`src/rtl/seq_detect_ctrl_pkg.sv`:
```
// Shared definitions for the sequence detector: state encodings ({y2,y1}),
// LED bit positions and default timing constants.
package seq_detect_ctrl_pkg;

    typedef enum logic [1:0] {
        S_IDLE   = 2'b00,
        S_WAIT00 = 2'b01,
        S_GOT10  = 2'b10,
        S_DET    = 2'b11
    } state_t;

    localparam int LED_Y2      = 0;
    localparam int LED_Y1      = 1;
    localparam int LED_MODE    = 2;
    localparam int LED_Z       = 7;
    localparam int LED_CNT_LSB = 8;

    localparam int DEBOUNCE_CYCLES_DEF = 1000000;
    localparam int AUTO_PERIOD_DEF     = 100000000;

endpackage

```
`src/rtl/seq_debounce.sv`:
```
// Two-flop synchronizer plus optional stability filter (enabled by SEQ_DEBOUNCE_EN).
// Without the macro the filtered output is the synchronized value, forced low in reset.
module seq_debounce
    import seq_detect_ctrl_pkg::*;
#(
    parameter int DEBOUNCE_CYCLES = DEBOUNCE_CYCLES_DEF,
    parameter int CNT_W           = $clog2(DEBOUNCE_CYCLES + 1)
) (
    input  logic clk,
    input  logic rst_n,
    input  logic din,
    output logic sync_out,
    output logic filt_out
);

    logic meta_r;
    logic sync_r;

    if ((DEBOUNCE_CYCLES < 1) || (CNT_W < $clog2(DEBOUNCE_CYCLES + 1))) begin : g_cfg_check
        $error("seq_debounce: DEBOUNCE_CYCLES must be >= 1 and fit in CNT_W bits");
    end

    // Synchronizer flops are left unreset so the input stays visible during reset
    always_ff @(posedge clk) begin
        meta_r <= din;
        sync_r <= meta_r;
    end

    assign sync_out = sync_r;

`ifdef SEQ_DEBOUNCE_EN
    logic [CNT_W-1:0] cnt_r;
    logic             filt_r;

    // Filtered level flips only after DEBOUNCE_CYCLES consecutive differing samples
    always_ff @(posedge clk) begin
        if (!rst_n) begin
            cnt_r  <= '0;
            filt_r <= 1'b0;
        end else if (sync_r == filt_r) begin
            cnt_r <= '0;
        end else if (cnt_r == CNT_W'(DEBOUNCE_CYCLES - 1)) begin
            cnt_r  <= '0;
            filt_r <= sync_r;
        end else begin
            cnt_r <= cnt_r + CNT_W'(1);
        end
    end

    assign filt_out = filt_r;
`else
    assign filt_out = sync_r & rst_n;
`endif

endmodule

```
`src/rtl/seq_detect_ctrl.sv`:
```
// Sequence detector controller: step/auto advance, {y2,y1} FSM, Moore z and detect count.
// Define SEQ_DEBOUNCE_EN to debounce btn_step and the mode switch.
module seq_detect_ctrl
    import seq_detect_ctrl_pkg::*;
#(
    parameter int DEBOUNCE_CYCLES = DEBOUNCE_CYCLES_DEF,
    parameter int AUTO_PERIOD     = AUTO_PERIOD_DEF
) (
    input  logic        clk,
    input  logic        rst_n,
    input  logic [7:0]  sw_pin,
    input  logic        btn_step,
    output logic [15:0] led_pin
);

    localparam int TICK_W = $clog2(AUTO_PERIOD + 1);

    logic [1:0]        x_meta_r;
    logic [1:0]        x_sync_r;
    logic              btn_sync_s;
    logic              btn_filt_s;
    logic              mode_sync_s;
    logic              mode_filt_s;
    logic              btn_prev_r;
    logic              btn_armed_r;
    logic [TICK_W-1:0] tick_cnt_r;
    logic              step_s;
    logic              tick_s;
    logic              advance_s;
    state_t            state_r;
    state_t            nxt_s;
    logic [1:0]        y_s;
    logic              z_r;
    logic [7:0]        det_cnt_r;
    logic              unused_sw_s;

    // Switches [5:1] are spare inputs with no function
    assign unused_sw_s = ^sw_pin[5:1];

    function automatic state_t next_state(input state_t cur, input logic [1:0] x);
        state_t nxt;
        case (cur)
            S_IDLE: begin
                case (x)
                    2'b00:   nxt = S_IDLE;
                    2'b10:   nxt = S_GOT10;
                    default: nxt = S_WAIT00;
                endcase
            end
            S_GOT10: begin
                case (x)
                    2'b11:   nxt = S_DET;
                    2'b10:   nxt = S_GOT10;
                    2'b00:   nxt = S_IDLE;
                    default: nxt = S_WAIT00;
                endcase
            end
            S_WAIT00: begin
                case (x)
                    2'b00:   nxt = S_IDLE;
                    default: nxt = S_WAIT00;
                endcase
            end
            S_DET: begin
                case (x)
                    2'b11:   nxt = S_DET;
                    2'b00:   nxt = S_IDLE;
                    default: nxt = S_WAIT00;
                endcase
            end
            default: nxt = S_IDLE;
        endcase
        return nxt;
    endfunction

    // Two-flop synchronizer for the sequence input pair {x2,x1}
    always_ff @(posedge clk) begin
        x_meta_r <= sw_pin[7:6];
        x_sync_r <= x_meta_r;
    end

    seq_debounce #(.DEBOUNCE_CYCLES(DEBOUNCE_CYCLES)) u_btn_deb (
        .clk      (clk),
        .rst_n    (rst_n),
        .din      (btn_step),
        .sync_out (btn_sync_s),
        .filt_out (btn_filt_s)
    );

    seq_debounce #(.DEBOUNCE_CYCLES(DEBOUNCE_CYCLES)) u_mode_deb (
        .clk      (clk),
        .rst_n    (rst_n),
        .din      (sw_pin[0]),
        .sync_out (mode_sync_s),
        .filt_out (mode_filt_s)
    );

    // Edge history; arming requires a released button so a press held through reset is ignored
    always_ff @(posedge clk) begin
        if (!rst_n) begin
            btn_prev_r  <= 1'b0;
            btn_armed_r <= 1'b0;
        end else begin
            btn_prev_r <= btn_filt_s;
            if (!btn_sync_s) begin
                btn_armed_r <= 1'b1;
            end
        end
    end

    assign step_s    = btn_filt_s & ~btn_prev_r & btn_armed_r;
    assign tick_s    = mode_filt_s & (tick_cnt_r == TICK_W'(AUTO_PERIOD - 1));
    assign advance_s = mode_filt_s ? tick_s : step_s;

    // Auto-mode period counter, held at zero whenever step mode is selected
    always_ff @(posedge clk) begin
        if (!rst_n || !mode_filt_s) begin
            tick_cnt_r <= '0;
        end else if (tick_s) begin
            tick_cnt_r <= '0;
        end else begin
            tick_cnt_r <= tick_cnt_r + TICK_W'(1);
        end
    end

    assign nxt_s = next_state(state_r, x_sync_r);

    // Detector FSM with registered z and detect count
    always_ff @(posedge clk) begin
        if (!rst_n) begin
            state_r   <= S_IDLE;
            z_r       <= 1'b0;
            det_cnt_r <= 8'd0;
        end else if (advance_s) begin
            state_r <= nxt_s;
            z_r     <= (nxt_s == S_DET);
            if ((state_r == S_GOT10) && (nxt_s == S_DET)) begin
                det_cnt_r <= det_cnt_r + 8'd1;
            end
        end
    end

    assign y_s = state_r;

    // LED map driven straight from registers
    always_comb begin
        led_pin                       = 16'h0000;
        led_pin[LED_Y2]               = y_s[1];
        led_pin[LED_Y1]               = y_s[0];
        led_pin[LED_MODE]             = mode_sync_s;
        led_pin[LED_Z]                = z_r;
        led_pin[LED_CNT_LSB +: 8]     = det_cnt_r;
    end

endmodule
```
`config.mk`:
```
export PLATFORM = ihp-sg13g2
export DESIGN_NAME = seq_detect_ctrl
export DESIGN_NICKNAME = d
export VERILOG_FILES = /design/src/rtl/seq_detect_ctrl_pkg.sv /design/src/rtl/seq_debounce.sv /design/src/rtl/seq_detect_ctrl.sv
export SDC_FILE = /design/constraint.sdc
export NUM_CORES = 1
export LEC_CHECK = 0
export ABC_AREA = 0
export BUFFER_PORTS_ARGS = -buffer_cell sg13g2_buf_2
export CAP_MARGIN = 5
export CORE_MARGIN = 20
export CORE_UTILIZATION = 57
export CTS_CLUSTER_DIAMETER = 200
export DETAILED_ROUTE_END_ITERATION = 8
export PLACE_DENSITY = 0.79
export SYNTH_ARGS = -nofsm -noshare
export SYNTH_HDL_FRONTEND = slang
export SYNTH_SLANG_ARGS = --single-unit
```
`constraint.sdc`:
```
create_clock -name clk -period 3.35 [get_ports clk]
set_input_delay 0.5025 -clock clk [delete_from_list [all_inputs] [get_ports clk]]
set_output_delay 0.5025 -clock clk [all_outputs]
set_load 0.02 [all_outputs]
```
---- Word level (Yosys, flattened, before mapping) ----
Cells that the tools add are included.
word-level totals
  flip-flop bits (word level) ............. 48
  logic and storage cells ................. 41
  output and inout port bits .............. 16
  input port bits ......................... 11
operators by class
  muxes and demuxes ....................... 6
  reductions and logical operators ........ 8
  equality and inequality tests ........... 7
  add/subtract/negate cells ............... 2
  bitwise operators ....................... 6
operators by type and width
  kind                                            count
  adder 27 x 1 -> 27 bit (second input constant)  1
  == test 27 bit (second input constant)          1
  == test 2 bit (second input constant)           5
  adder 8 x 1 -> 8 bit (second input constant)    1
  case mux 2 bit (2 select lines)                 2
  case mux 2 bit (4 select lines)                 1
  case mux 2 bit (3 select lines)                 1
  AND 1 bit                                       5
  zero test 2 bit                                 2
  == test 2 x 1 -> 1 bit (second input constant)  1
  zero test 1 bit                                 2
  two-way mux 1 bit                               2
  AND reduction 2 bit                             1
  OR reduction 2 bit                              1
  logical AND 1 bit                               1
  logical OR 1 bit                                1
  inverter 1 bit                                  1

---- Logic depth before layout (Yosys ltp) ----
Gate-level depths: netlist (run 1).
  depth in word-level cells ............... 6
  mapped depth ............................ 8

---- Modules after synthesis ----
A second synthesis (run 1) with hierarchy kept.
second synthesis, totals
  cells, all modules ...................... 237
  area total of the unflattened synthesis .. 4222.1 um2
modules (own cells, without submodules)
  module           instances  cells each  area each (um2)  sequential area each (um2)
  seq_detect_ctrl  1          229         3993.5           2155.5
  seq_debounce     2          4           114.3            98.0

---- Worst setup path after synthesis (run 1) ----
OpenSTA, ideal clock, no wires.
  path kind ............................... input-to-reg
  from .................................... input port rst_n
  to ...................................... register det_cnt_r[1]
  stages .................................. 7
  arrival ................................. 1.277 ns
  setup time .............................. 0.122 ns
  slack ................................... 1.951 ns
  path through ............................ buf_2 -> and2_1 -> and3_1 -> buf_1 -> nand3_1 -> o21ai_1 -> mux2_1
on the way
  longest elaborated chain between the ends .. 5
  elaborated cells between the ends (all ways) .. 7
  classes of those cells .................. 1 x mux; 5 x bitwise; 1 x reduce/logical
RTL lines
  element                               line                    text
  from (decl)                           seq_detect_ctrl.sv:10   input logic rst_n,
  AND 1 bit                             seq_debounce.sv:52      assign filt_out = sync_r & rst_n;
  AND 1 bit (2 in a row)                seq_detect_ctrl.sv:111  assign step_s = btn_filt_s & ~btn_prev_r & btn_armed_r;
  two-way mux 1 bit                     seq_detect_ctrl.sv:113  assign advance_s = mode_filt_s ? tick_s : step_s;
  AND reduction 2 bit (no source line)  -
  to (signal assigned)                  seq_detect_ctrl.sv:138  det_cnt_r <= det_cnt_r + 8'd1;
  to (decl)                             seq_detect_ctrl.sv:34   logic [7:0] det_cnt_r;
Several ways; a longest one is shown, not always the timed one.
A chain may end at the register's enable or synchronous reset.

---- Worst setup path in the final report (run 1) ----
  from .................................... register tick_cnt_r[0]
  to ...................................... register tick_cnt_r[1]
on the way
  longest elaborated chain between the ends .. 3
  elaborated cells between the ends (all ways) .. 4
  classes of those cells .................. 1 x add/sub; 1 x eq/ne; 1 x bitwise; 1 x reduce/logical
RTL lines
  element                                                                         line                    text
  from (decl)                                                                     seq_detect_ctrl.sv:26   logic [TICK_W-1:0] tick_cnt_r;
  from (signal assigned)                                                          seq_detect_ctrl.sv:122  tick_cnt_r <= tick_cnt_r + TICK_W'(1);
  parallel branches: the longest is 3 deep, another holds adder 27 x 1 -> 27 bit  -
Several ways; the timed one is not identified.

==> metrics.md, run 1 <==
| Metric | Value |
|---|---|
| Buffer levels on the longest clock path | `2` |
| Clock latency on the worst-skew pair | `0.23 ns` |
| R2r worst-path depth | `7` |
| Syn Area/Cell | `17.2 µm²` |
| Initial Utilization | `0.595` |
| Syn. warnings | `1` |
| Max-slew violation count | `0` |
| Maximum VDD drop | `1660 µV` |
| Startpoint Class | `register` |
| Vias/cell | `5.53` |
| Commonest non-fill, non-tap cells in the layout | `dfrbpq_1 (48), tiehi (48), nand3_1 (26), nor2_1 (20), nor2_2 (19)` |
| Distinct cells, synth | `30` |
| PostCTS Resize Cnt | `0` |
| Hold Slack | `0.192 ns` |
| Num rows | `23` |
| #FFs+latches synth | `48` |
| All-Layer GR Usage | `0.0567` |
| Placed insts | `330` |
| CTS tree | `done` |
| IO Port Bufs | `17` |
| GRT Residual Overflow | `0` |
| Share of cells above drive strength 1 | `0.153` |
| Slowest cell on crit path | `nand4_1` |
| CP Cell Sequence | `and4_2 -> and4_1 -> nand4_1 -> nand2b_2 -> buf_2 -> buf_1 -> nor2_1` |
| # clock sinks | `48` |
| Total negative slack | `0 ns` |
| Max cap viols | `0` |
| Root Buffer | `buf_4` |
| Period minus WS final | `2.11 ns` |
| Number of diodes | `0` |
| Final WL | `6700 µm` |
| Synthesized instance count | `272` |
| Core region area | `7850 µm²` |
| Fmax achieved | `0.473 GHz` |
| DR WL/cell | `19.8 µm` |
| WS Path Type | `reg -> reg` |
| Number of max-fanout violations in the final report | `0` |
| Routed Antenna Nets | `0` |
| Outcome | `finished clean` |
| Hold Path Stages | `0` |
| Non-Filler Instances | `339` |
| Final Util | `0.661` |
| RSZ-0062 raised after global routing | `no` |
| Well Taps | `0` |
| Cts bufs inserted | `9` |
| Placed cell area | `5060 µm²` |
| Slew @ Worst Pin | `0.528 ns` |
| GPL Wtd Cong | `0.505` |
| First-pass DRT Iterations | `4` |
| Worst EP required | `3.46 ns` |
| Hold Vio Cnt, Final | `0` |
| Finished layout cell area | `5190 µm²` |
| WP data arrival | `2.22 ns` |
| CTS Hold Bufs | `0` |
| Clock Skew | `0.00444 ns` |
| Final setup fails | `0` |
| Postcts setup bufs | `0` |
| DPL Wire Length | `5100 µm` |
| Wire length of the first global-routing pass | `11200 µm` |
| Htree depth | `3` |
| Antenna violations before repair | `0` |
| Synthesized area | `4670 µm²` |
| Die H | `130 µm` |
| Cell Pwr Density | `197 nW/µm²` |
| Initial detailed-routing violation count | `86` |
| Vias in the first global route | `1893` |
| Endpoint class of the critical path | `register` |
| Max transition margin | `0.789` |
| Die W | `130 µm` |
| Sequential share of the synthesized area | `0.504` |
| Die area | `17000 µm²` |
| Critical path fanouts, max | `8` |
| Num ports | `27` |
| Final period utilization | `0.631` |
| CP peak stage delay | `0.49 ns` |
| Hold WC Path Type | `reg -> reg` |
| Synth-to-layout area growth | `11.2%` |
| Worst-path clk slew | `0.05 ns` |
| Final net count | `352` |
| Leakage | `184 nW` |
| Largest net degree at the start of global routing | `9` |
| # DRC | `0` |
| Vias | `1874` |
| Top FF cell, synth | `dfrbpq_1` |
## kinds of logic (layout without fill, tap and decap cells)
kind of cell	count (synthesis)	after routing	share of synthesized area
simple gates	141	141	0.297
flops	48	48	0.504
compound gates	20	20	0.0404
buf+inv	31	48	0.0572
other cells	2	52	0.00311
xor+xnor	24	24	0.0747
mux	6	6	0.0233
## layout make-up
| type | instances | area, µm² |
|---|---|---|
| flip-flops and latches | 48 | 2350 |
| repair buffers | 28 | 236 |
| fillers | 399 | 2660 |
| multi-input cells | 191 | 2030 |
| inverters | 11 | 59.9 |
| clock buffers | 9 | 131 |
| tie cells | 52 | 377 |
## through the flow
stage	total power, W	worst slack [ns]
after floorplan	0.000812	1.95
after global routing	0.00106	1.12
after detailed placement	0.000816	1.08
final	0.00102	1.24
after CTS	0.00103	1.24
after global placement	0.000815	1.14
## flip-flops by register name, summed over array words and instances (netlist names)
| name | flops |
|---|---|
| btn_armed_r | 1 |
| btn_prev_r | 1 |
| det_cnt_r | 8 |
| state_r | 2 |
| tick_cnt_r | 27 |
| u_btn_deb.meta_r | 1 |
| u_btn_deb.sync_out | 1 |
| u_mode_deb.meta_r | 1 |
| u_mode_deb.sync_out | 1 |
| x_meta_r | 2 |
| x_sync_r | 2 |
| z_r | 1 |
## power breakdown
part	switching (W)	internal (W)	total [W]
Combinational	0.0000202	0.00000630	0.0000266
Sequential	0.00000302	0.000777	0.000781
Clock	0.000117	0.0000987	0.000216
Total	0.000140	0.000882	0.00102
## critical path: cells and delay by family, from the launching register on
| kind | cells | cell delay (ns) |
|---|---|---|
| and+or+nand+nor | 5 | 1.32 |
| DFF | 1 | 0.24 |
| buffers and inverters | 2 | 0.43 |
## metal layers
layer / up-vias / GRT usage / wire, µm
Metal1: 1041 / - / -
Metal3: 40 / 0.0824 / 2750
Metal4: 0 / 0 / 183
Metal2: 793 / 0.154 / 3770
Metal5: - / 0 / 0
## synth_stat cells, types with 2 or more instances
cell type / n / area [µm²]
a21oi_1: 6 / 54.4
buf_8: 3 / 70.8
nor2_1: 20 / 145
nand2_1: 17 / 123
mux2_1: 6 / 109
and3_1: 5 / 63.5
and4_2: 2 / 32.7
or2_1: 2 / 18.1
buf_1: 13 / 94.3
a21o_1: 2 / 25.4
and2_1: 11 / 99.8
o21ai_1: 12 / 109
inv_1: 11 / 59.9
xor2_1: 11 / 160
nand3_1: 26 / 236
xnor2_1: 13 / 189
nor4_2: 2 / 43.5
nand4_1: 13 / 142
nor2_2: 19 / 207
nor3_1: 9 / 81.6
buf_2: 3 / 27.2
and4_1: 8 / 116
dfrbpq_1: 48 / 2350
nor4_1: 4 / 43.5
## path summary, 6_finish.rpt
kind	endpoint	slack (ns)	start
worst max-delay path	tick_cnt_r[1]$_SDFF_PP0_	1.24	tick_cnt_r[0]$_SDFF_PP0_
worst max register to register	tick_cnt_r[1]$_SDFF_PP0_	1.24	tick_cnt_r[0]$_SDFF_PP0_
worst min register to register	x_sync_r[0]$_DFF_P_	0.19	x_meta_r[0]$_DFF_P_
worst min-delay path	x_sync_r[0]$_DFF_P_	0.19	x_meta_r[0]$_DFF_P_
Power figures use the tool's default switching activity.
==> run 2, diff against run 1 <==
clock period = 1.95 ns   (was 3.35 ns; I/O delays follow)
==> run 2 against run 1 <==
Critical path depth decreased by 2. Die area unchanged. Register-to-register slack got worse by 0.78 ns. Via count increased by 1.2%. Non-clock buffer count increased by 3. Combinational power increased by 71%. Global-route usage about the same. Count of clock-buffer cells in the layout unchanged. Wire length increased by 0.12%. Flip-flop and latch count unchanged. Core utilization increased by 0.25 points. Sequential share of layout area decreased by 0.17 points. Critical path type unchanged. Largest cell class unchanged. Highest routed layer unchanged.
==> metrics.md, run 2 (same netlist as run 1, synthesis figures left out) <==
| Metric | Value |
|---|---|
| Startpoint Class | `register` |
| FF-to-FF setup slack | `0.46 ns (-0.78 ns)` |
| Worst Setup Slack post-DPL | `0.429 ns (-0.653 ns)` |
| Htree depth | `3 (unchanged)` |
| Well Taps | `0 (unchanged)` |
| Vias in the first global route | `1931 (+2.0%)` |
| Vias/cell | `5.55 (+0.34%)` |
| Die area | `17000 µm² (unchanged)` |
| Cell Pwr Density | `337 nW/µm² (+71%)` |
| Root Buffer | `buf_4` |
| Commonest non-fill, non-tap cells in the layout | `dfrbpq_1 (48), tiehi (48), nand3_1 (26), nor2_1 (20), nor2_2 (19)` |
| Outcome | `finished clean` |
| Final WL | `6700 µm (+0.12%)` |
| Final worst setup slack | `0.458 ns (-0.777 ns)` |
| CTS Hold Bufs | `0 (unchanged)` |
| Buffer levels on the longest clock path | `2 (unchanged)` |
| Routed Antenna Nets | `0 (unchanged)` |
| First-pass DRT Iterations | `4 (unchanged)` |
| Vias | `1897 (+1.2%)` |
| Initial detailed-routing violation count | `92 (+7.0%)` |
| Share of cells above drive strength 1 | `0.149 (-0.00427)` |
| WP data arrival | `1.58 ns (-0.64 ns)` |
| Number of diodes | `0 (unchanged)` |
| Num rows | `23 (unchanged)` |
| Critical path fanouts, max | `6 (-2)` |
| Metal4 Wirelength | `205 µm (+12%)` |
| Initial Utilization | `0.595 (unchanged)` |
| Max FFs per register | `27 (unchanged)` |
| Slew @ Worst Pin | `0.386 ns (-0.142 ns)` |
| Metal3 wire len | `2770 µm (+0.95%)` |
| Area of the multi-input gates | `2030 µm² (unchanged)` |
| Hold Slack | `0.154 ns (-0.0383 ns)` |
| Hold Path Stages | `1 (+1)` |
| WS Path Type | `reg -> reg` |
| Worst EP required | `2.04 ns (-1.42 ns)` |
| Core region area | `7850 µm² (unchanged)` |
| Total negative slack | `0 ns (unchanged)` |
| Period minus WS final | `1.49 ns (-0.623 ns)` |
| IO Port Bufs | `17 (unchanged)` |
| Hold Crit Start | `sw_pin[0]` |
| Placed cell area | `5080 µm² (+0.39%)` |
| Antenna violations before repair | `0 (unchanged)` |
| Number of max-fanout violations in the final report | `0 (unchanged)` |
| R2r endpoint | `tick_cnt_r[21]$_SDFF_PP0_` |
| WL Metal2 | `3730 µm (-1.1%)` |
| All-Layer GR Usage | `0.0571 (+0.000354)` |
| R2r worst-path depth | `5 (-2)` |
| DR WL/cell | `19.6 µm (-0.76%)` |
| Most flops, register | `tick_cnt_r` |
| Largest regs | `tick_cnt_r (27), det_cnt_r (8)` |
| Fmax achieved | `0.670 GHz (+42%)` |
| Wire length of the first global-routing pass | `11300 µm (+0.25%)` |
| Final net count | `355 (+0.85%)` |
| Layout fillers | `399 (unchanged)` |
| Die H | `130 µm (unchanged)` |
| Hold WC Path Type | `in -> reg` |
| DPL Wire Length | `5150 µm (+1.0%)` |
| Maximum VDD drop | `2050 µV (+23%)` |
| Finished layout cell area | `5210 µm² (+0.38%)` |
| FF/Latch Area | `2350 µm² (unchanged)` |
| Largest net degree at the start of global routing | `9 (unchanged)` |
| # clock sinks | `48 (unchanged)` |
| Synth-to-layout area growth | `11.6%` |
| PostCTS Resize Cnt | `0 (unchanged)` |
| RSZ-0062 raised after global routing | `no` |
| Num ports | `27 (unchanged)` |
| Max transition margin | `0.846 (+0.0568)` |
| GPL Wtd Cong | `0.505 (about the same)` |
| # DRC | `0 (unchanged)` |
| Cts bufs inserted | `9 (unchanged)` |
| Max-slew violation count | `0 (unchanged)` |
| Final period utilization | `0.765 (+0.134)` |
| Postcts setup bufs | `0 (unchanged)` |
| Hold worst-path end | `u_mode_deb.meta_r$_DFF_P_` |
| Leakage | `183 nW (-0.93%)` |
| CTS tree | `done` |
| Max cap viols | `0 (unchanged)` |
| Hold Vio Cnt, Final | `0 (unchanged)` |
| Worst-path clk slew | `0.04 ns (about the same)` |
| Final setup fails | `0 (unchanged)` |
| Die W | `130 µm (unchanged)` |
| Total power | `0.00176 W (+72%)` |
| Endpoint class of the critical path | `register` |
| R2R Path Start | `tick_cnt_r[0]$_SDFF_PP0_` |
| GRT Residual Overflow | `0 (unchanged)` |
| Clock Skew | `0.00636 ns (+0.00192 ns)` |
| Clock latency on the worst-skew pair | `0.23 ns (about the same)` |
run 2: area by class of cell:
type                    count  share of cell area
clock buffers               9              0.0251
inverters                  11              0.0115
repair buffers             31              0.0491
flip-flops and latches     48               0.451
multi-input cells         191               0.390
tie cells                  52              0.0724
run 2: metrics by stage:
stage	cells	util
final	342	0.664
after global routing	342	0.664
after CTS	342	0.664
after detailed placement	333	0.647
after global placement	333	0.647
after floorplan	322	-
run 2: worst max-delay path by stage:
stage	cells after the start	slack (ns)	endpoint	startpoint
finish	5	0.46	tick_cnt_r[21]$_SDFF_PP0_	tick_cnt_r[0]$_SDFF_PP0_
global route	6	0.32	tick_cnt_r[21]$_SDFF_PP0_	tick_cnt_r[0]$_SDFF_PP0_
CTS	6	0.45	tick_cnt_r[21]$_SDFF_PP0_	tick_cnt_r[0]$_SDFF_PP0_
detailed placement	7	0.43	tick_cnt_r[21]$_SDFF_PP0_	rst_n
global placement	7	0.49	z_r$_SDFFE_PN0P_	rst_n
floorplan	7	0.73	det_cnt_r[4]$_SDFFE_PN0P_	tick_cnt_r[0]$_SDFF_PP0_
run 2: power by group:
part | total, W | internal, W | switching (W)
registers | 0.00134 | 0.00134 | 0.00000563
clock network | 0.000369 | 0.000170 | 0.000199
logic | 0.0000456 | 0.0000109 | 0.0000347
total | 0.00176 | 0.00152 | 0.000240
run 2: layer usage:
layer,track usage,vias to the layer above,part of all wire
Metal5,0,-,0
Metal3,0.0822,43,0.41
Metal1,-,1052,-
Metal2,0.156,802,0.56
Metal4,0,0,0.031
run 2: critical path, cell delays in order (launching register included):
cell and delay (ns):
dfrbpq_1 0.24, and4_2 0.22, nand4_1 0.36, nor3_1 0.28
nand3_1 0.15, a21oi_1 0.11
==> run 3, diff against run 2 <==
ABC_AREA = 1   (was 0)
PLACE_DENSITY = 0.81   (was 0.79)
clock period = 1.4 ns   (was 1.95 ns; I/O delays follow)
==> run 3 against run 2 <==
The run now ends with setup timing unresolved. Largest cell class unchanged. Global-route usage is 0.37 points higher. Clock power is 62% higher. Clock skew is 0.0016 ns higher. Die area is 11% lower. Synthesized area is 15% lower. Combinational power is 31% higher.
==> metrics.md, run 3 <==
| Metric | Value |
|---|---|
| Number of max-fanout violations in the final report | `0 (unchanged)` |
| Num rows | `21 (-8.7%)` |
| Clock latency on the worst-skew pair | `0.23 ns (about the same)` |
| #FFs+latches synth | `48 (unchanged)` |
| Synthesized instance count | `243 (-11%)` |
| First-pass DRT Iterations | `4 (unchanged)` |
| Top FF cell, synth | `dfrbpq_1` |
| Wire length of the first global-routing pass | `10500 µm (-7.0%)` |
| Well Taps | `0 (unchanged)` |
| Synth-to-layout area growth | `32.8%` |
| Htree depth | `3 (unchanged)` |
| Max FFs per register | `27 (unchanged)` |
| DPL Wire Length | `4600 µm (-11%)` |
| Post-synth top cells | `dfrbpq_1 (48), nor2_1 (41), inv_1 (37)` |
| Die H | `123 µm (-5.5%)` |
| # clock sinks | `48 (unchanged)` |
| Clock Skew | `0.00799 ns (+0.00163 ns)` |
| IO Port Bufs | `17 (unchanged)` |
| Worst EP required | `1.52 ns (-0.52 ns)` |
| GPL Wtd Cong | `0.502 (-0.69%)` |
| Critical path fanouts, max | `4 (-2)` |
| Hold Crit Start | `sw_pin[7]` |
| Metal4 Wirelength | `189 µm (-7.8%)` |
| Hold Vio Cnt, Final | `0 (unchanged)` |
| Synth area leaders | `dfrbpq_1 (60%), nor2_1 (7.5%), nor3_1 (6.4%), inv_1 (5.1%), nand2_1 (5.0%)` |
| Share of cells above drive strength 1 | `0.197 (+0.0483)` |
| Die W | `123 µm (-5.5%)` |
| WS Path Type | `reg -> reg` |
| Hold WC Path Type | `in -> reg` |
| Vias/cell | `4.84 (-13%)` |
| RSZ-0062 raised after global routing | `yes` |
| Cell Pwr Density | `480 nW/µm² (+42%)` |
| WL Metal2 | `3870 µm (+3.8%)` |
| R2R Path Start | `tick_cnt_r[1]$_SDFF_PP0_` |
| Max-slew violation count | `0 (unchanged)` |
| FF-to-FF setup slack | `-0.32 ns (-0.78 ns)` |
| GRT Residual Overflow | `0 (unchanged)` |
| Endpoint class of the critical path | `register` |
| Failing checks | `setup timing` |
| Fmax achieved | `0.581 GHz (-13%)` |
| Hold Slack | `0.0636 ns (-0.0899 ns)` |
| Initial Utilization | `0.599 (+0.00441)` |
| Core region area | `6590 µm² (-16%)` |
| Metal3 wire len | `2440 µm (-12%)` |
| Final worst setup slack | `-0.321 ns (-0.779 ns)` |
| Max transition margin | `0.936 (+0.0899)` |
| Number of diodes | `0 (unchanged)` |
| # DRC | `0 (unchanged)` |
| Num ports | `27 (unchanged)` |
| Count leader, synth | `dfrbpq_1` |
| DR WL/cell | `16.7 µm (-15%)` |
| Slew @ Worst Pin | `0.160 ns (-0.226 ns)` |
| Synthesized area | `3950 µm² (-15%)` |
| Hold worst-path end | `x_meta_r[1]$_DFF_P_` |
| Outcome | `complete, but fails checks` |
| Root Buffer | `buf_4` |
| CTS Hold Bufs | `0 (unchanged)` |
| Hold Path Stages | `1 (unchanged)` |
| Buffer levels on the longest clock path | `2 (unchanged)` |
| Maximum VDD drop | `5640 µV (+180%)` |
| Cts bufs inserted | `9 (unchanged)` |
| Period minus WS final | `1.72 ns (+0.229 ns)` |
| Leakage | `109 nW (-40%)` |
| R2r endpoint | `tick_cnt_r[25]$_SDFF_PP0_` |
| Final period utilization | `1.23 (+0.464)` |
| Worst-path clk slew | `0.05 ns (about the same)` |
| CTS tree | `done` |
| Syn. warnings | `1 (unchanged)` |
| Antenna violations before repair | `0 (unchanged)` |
| Yosys top cell by area | `dfrbpq_1` |
| Commonest non-fill, non-tap cells in the layout | `buf_1 (73), tiehi (48), dfrbpq_1 (46), nor2_1 (33), inv_1 (30)` |
| Most flops, register | `tick_cnt_r` |
| Vias | `1886 (-0.58%)` |
| Final Util | `0.796 (+0.132)` |
| Commonest non-fill, non-tap cell in the layout | `buf_1` |
| Largest net degree at the start of global routing | `9 (unchanged)` |
| Layout fillers | `280 (-30%)` |
| Largest regs | `tick_cnt_r (27), det_cnt_r (8)` |
| All-Layer GR Usage | `0.0608 (+0.00374)` |
| Final setup fails | `26 (+26)` |
| Top cell type's share of synthesized area | `0.595 (+0.0914)` |
| Die area | `15200 µm² (-11%)` |
| Max cap viols | `0 (unchanged)` |
| Sequential share of the synthesized area | `0.595 (+0.0914)` |
| Routed Antenna Nets | `0 (unchanged)` |
| Final WL | `6500 µm (-3.1%)` |
| Startpoint Class | `register` |
| Initial detailed-routing violation count | `102 (+11%)` |
| Distinct cells, synth | `23 (-23%)` |
| Final net count | `396 (+12%)` |
| Syn Area/Cell | `16.3 µm² (-5.3%)` |
| R2r worst-path depth | `12 (+7)` |
| Vias in the first global route | `1850 (-4.2%)` |
| WP data arrival | `1.84 ns (+0.26 ns)` |
## run 3: cell count changes in the layout (fill, tap and decap cells not counted), sizes merged, moves of 21 or more
cell,delta
nor3,+27
buf,+66
nand3,-21
inv,+27
## run 3: where the power goes
part / internal [W] / switching, W / total [W]
sequential: 0.00186 / 0.00000428 / 0.00186
combinational: 0.0000155 / 0.0000442 / 0.0000597
clock: 0.000292 / 0.000304 / 0.000597
## run 3: worst max-delay path, cell delays in order (launching register included)
cell      delay (ns)
dfrbpq_1        0.19
nand2_2         0.07
nor3_2          0.09
nand4_1         0.15
nor3_2          0.12
nand4_1         0.17
nor3_2          0.13
nand4_1         0.17
nor3_2          0.19
nand3_1         0.14
buf_1           0.10
nand2_1         0.05
nor2_2          0.04
## run 3: cell families after synthesis
family	after synthesis	share of synthesized area
and+or+nand+nor	131	0.292
DFF	48	0.595
buffers and inverters	47	0.0694
AOI/OAI and AO/OA	11	0.0253
xor gates and xnor gates	4	0.0147
other	2	0.00367
## run 3: layout make-up
cell class,instances,area [µm²],share of cell area
clock buffers,16,181,0.0346
multi-input cells,146,1400,0.268
flip-flops and latches,48,2360,0.449
inverters,38,221,0.0422
tie cells,52,377,0.0719
repair buffers,90,708,0.135
## run 3: worst max path at each step
stage,start,end,slack (ns),cells after the start
floorplan,tick_cnt_r[1]$_SDFF_PP0_,tick_cnt_r[25]$_SDFF_PP0_,-0.34,12
global placement,tick_cnt_r[1]$_SDFF_PP0_,tick_cnt_r[24]$_SDFF_PP0_,-0.16,12
detailed placement,tick_cnt_r[1]$_SDFF_PP0_,tick_cnt_r[24]$_SDFF_PP0_,-0.24,12
CTS,tick_cnt_r[1]$_SDFF_PP0_,tick_cnt_r[25]$_SDFF_PP0_,-0.23,12
global route,tick_cnt_r[1]$_SDFF_PP0_,tick_cnt_r[24]$_SDFF_PP0_,-0.46,12
finish,tick_cnt_r[1]$_SDFF_PP0_,tick_cnt_r[25]$_SDFF_PP0_,-0.32,12
## run 3: layer usage
metal	part of all wire	GRT usage	up-vias
Metal1	-	-	1035
Metal2	0.60	0.167	809
Metal3	0.38	0.0864	42
Metal4	0.029	0	0
Metal5	0	0	-
## run 3: stage by stage
stage                     setup WS, ns  std cells  power [W]  area (µm²)  TNS, ns
final                           -0.321        390    0.00252        5250    -3.69
after global routing            -0.458        390    0.00260        5250    -8.58
after CTS                       -0.233        387    0.00254        5160    -2.60
after detailed placement        -0.242        349    0.00194        4780    -2.62
after global placement          -0.159        349    0.00194        4780    -1.49
after floorplan                 -0.336        293    0.00193        4330    -2.49
## run 3: repair_timing
item	CTS	global route
resized for setup	12	18
setup buffers	23	8
endpoints found under the setup margin	19	37
pin swaps	7	6
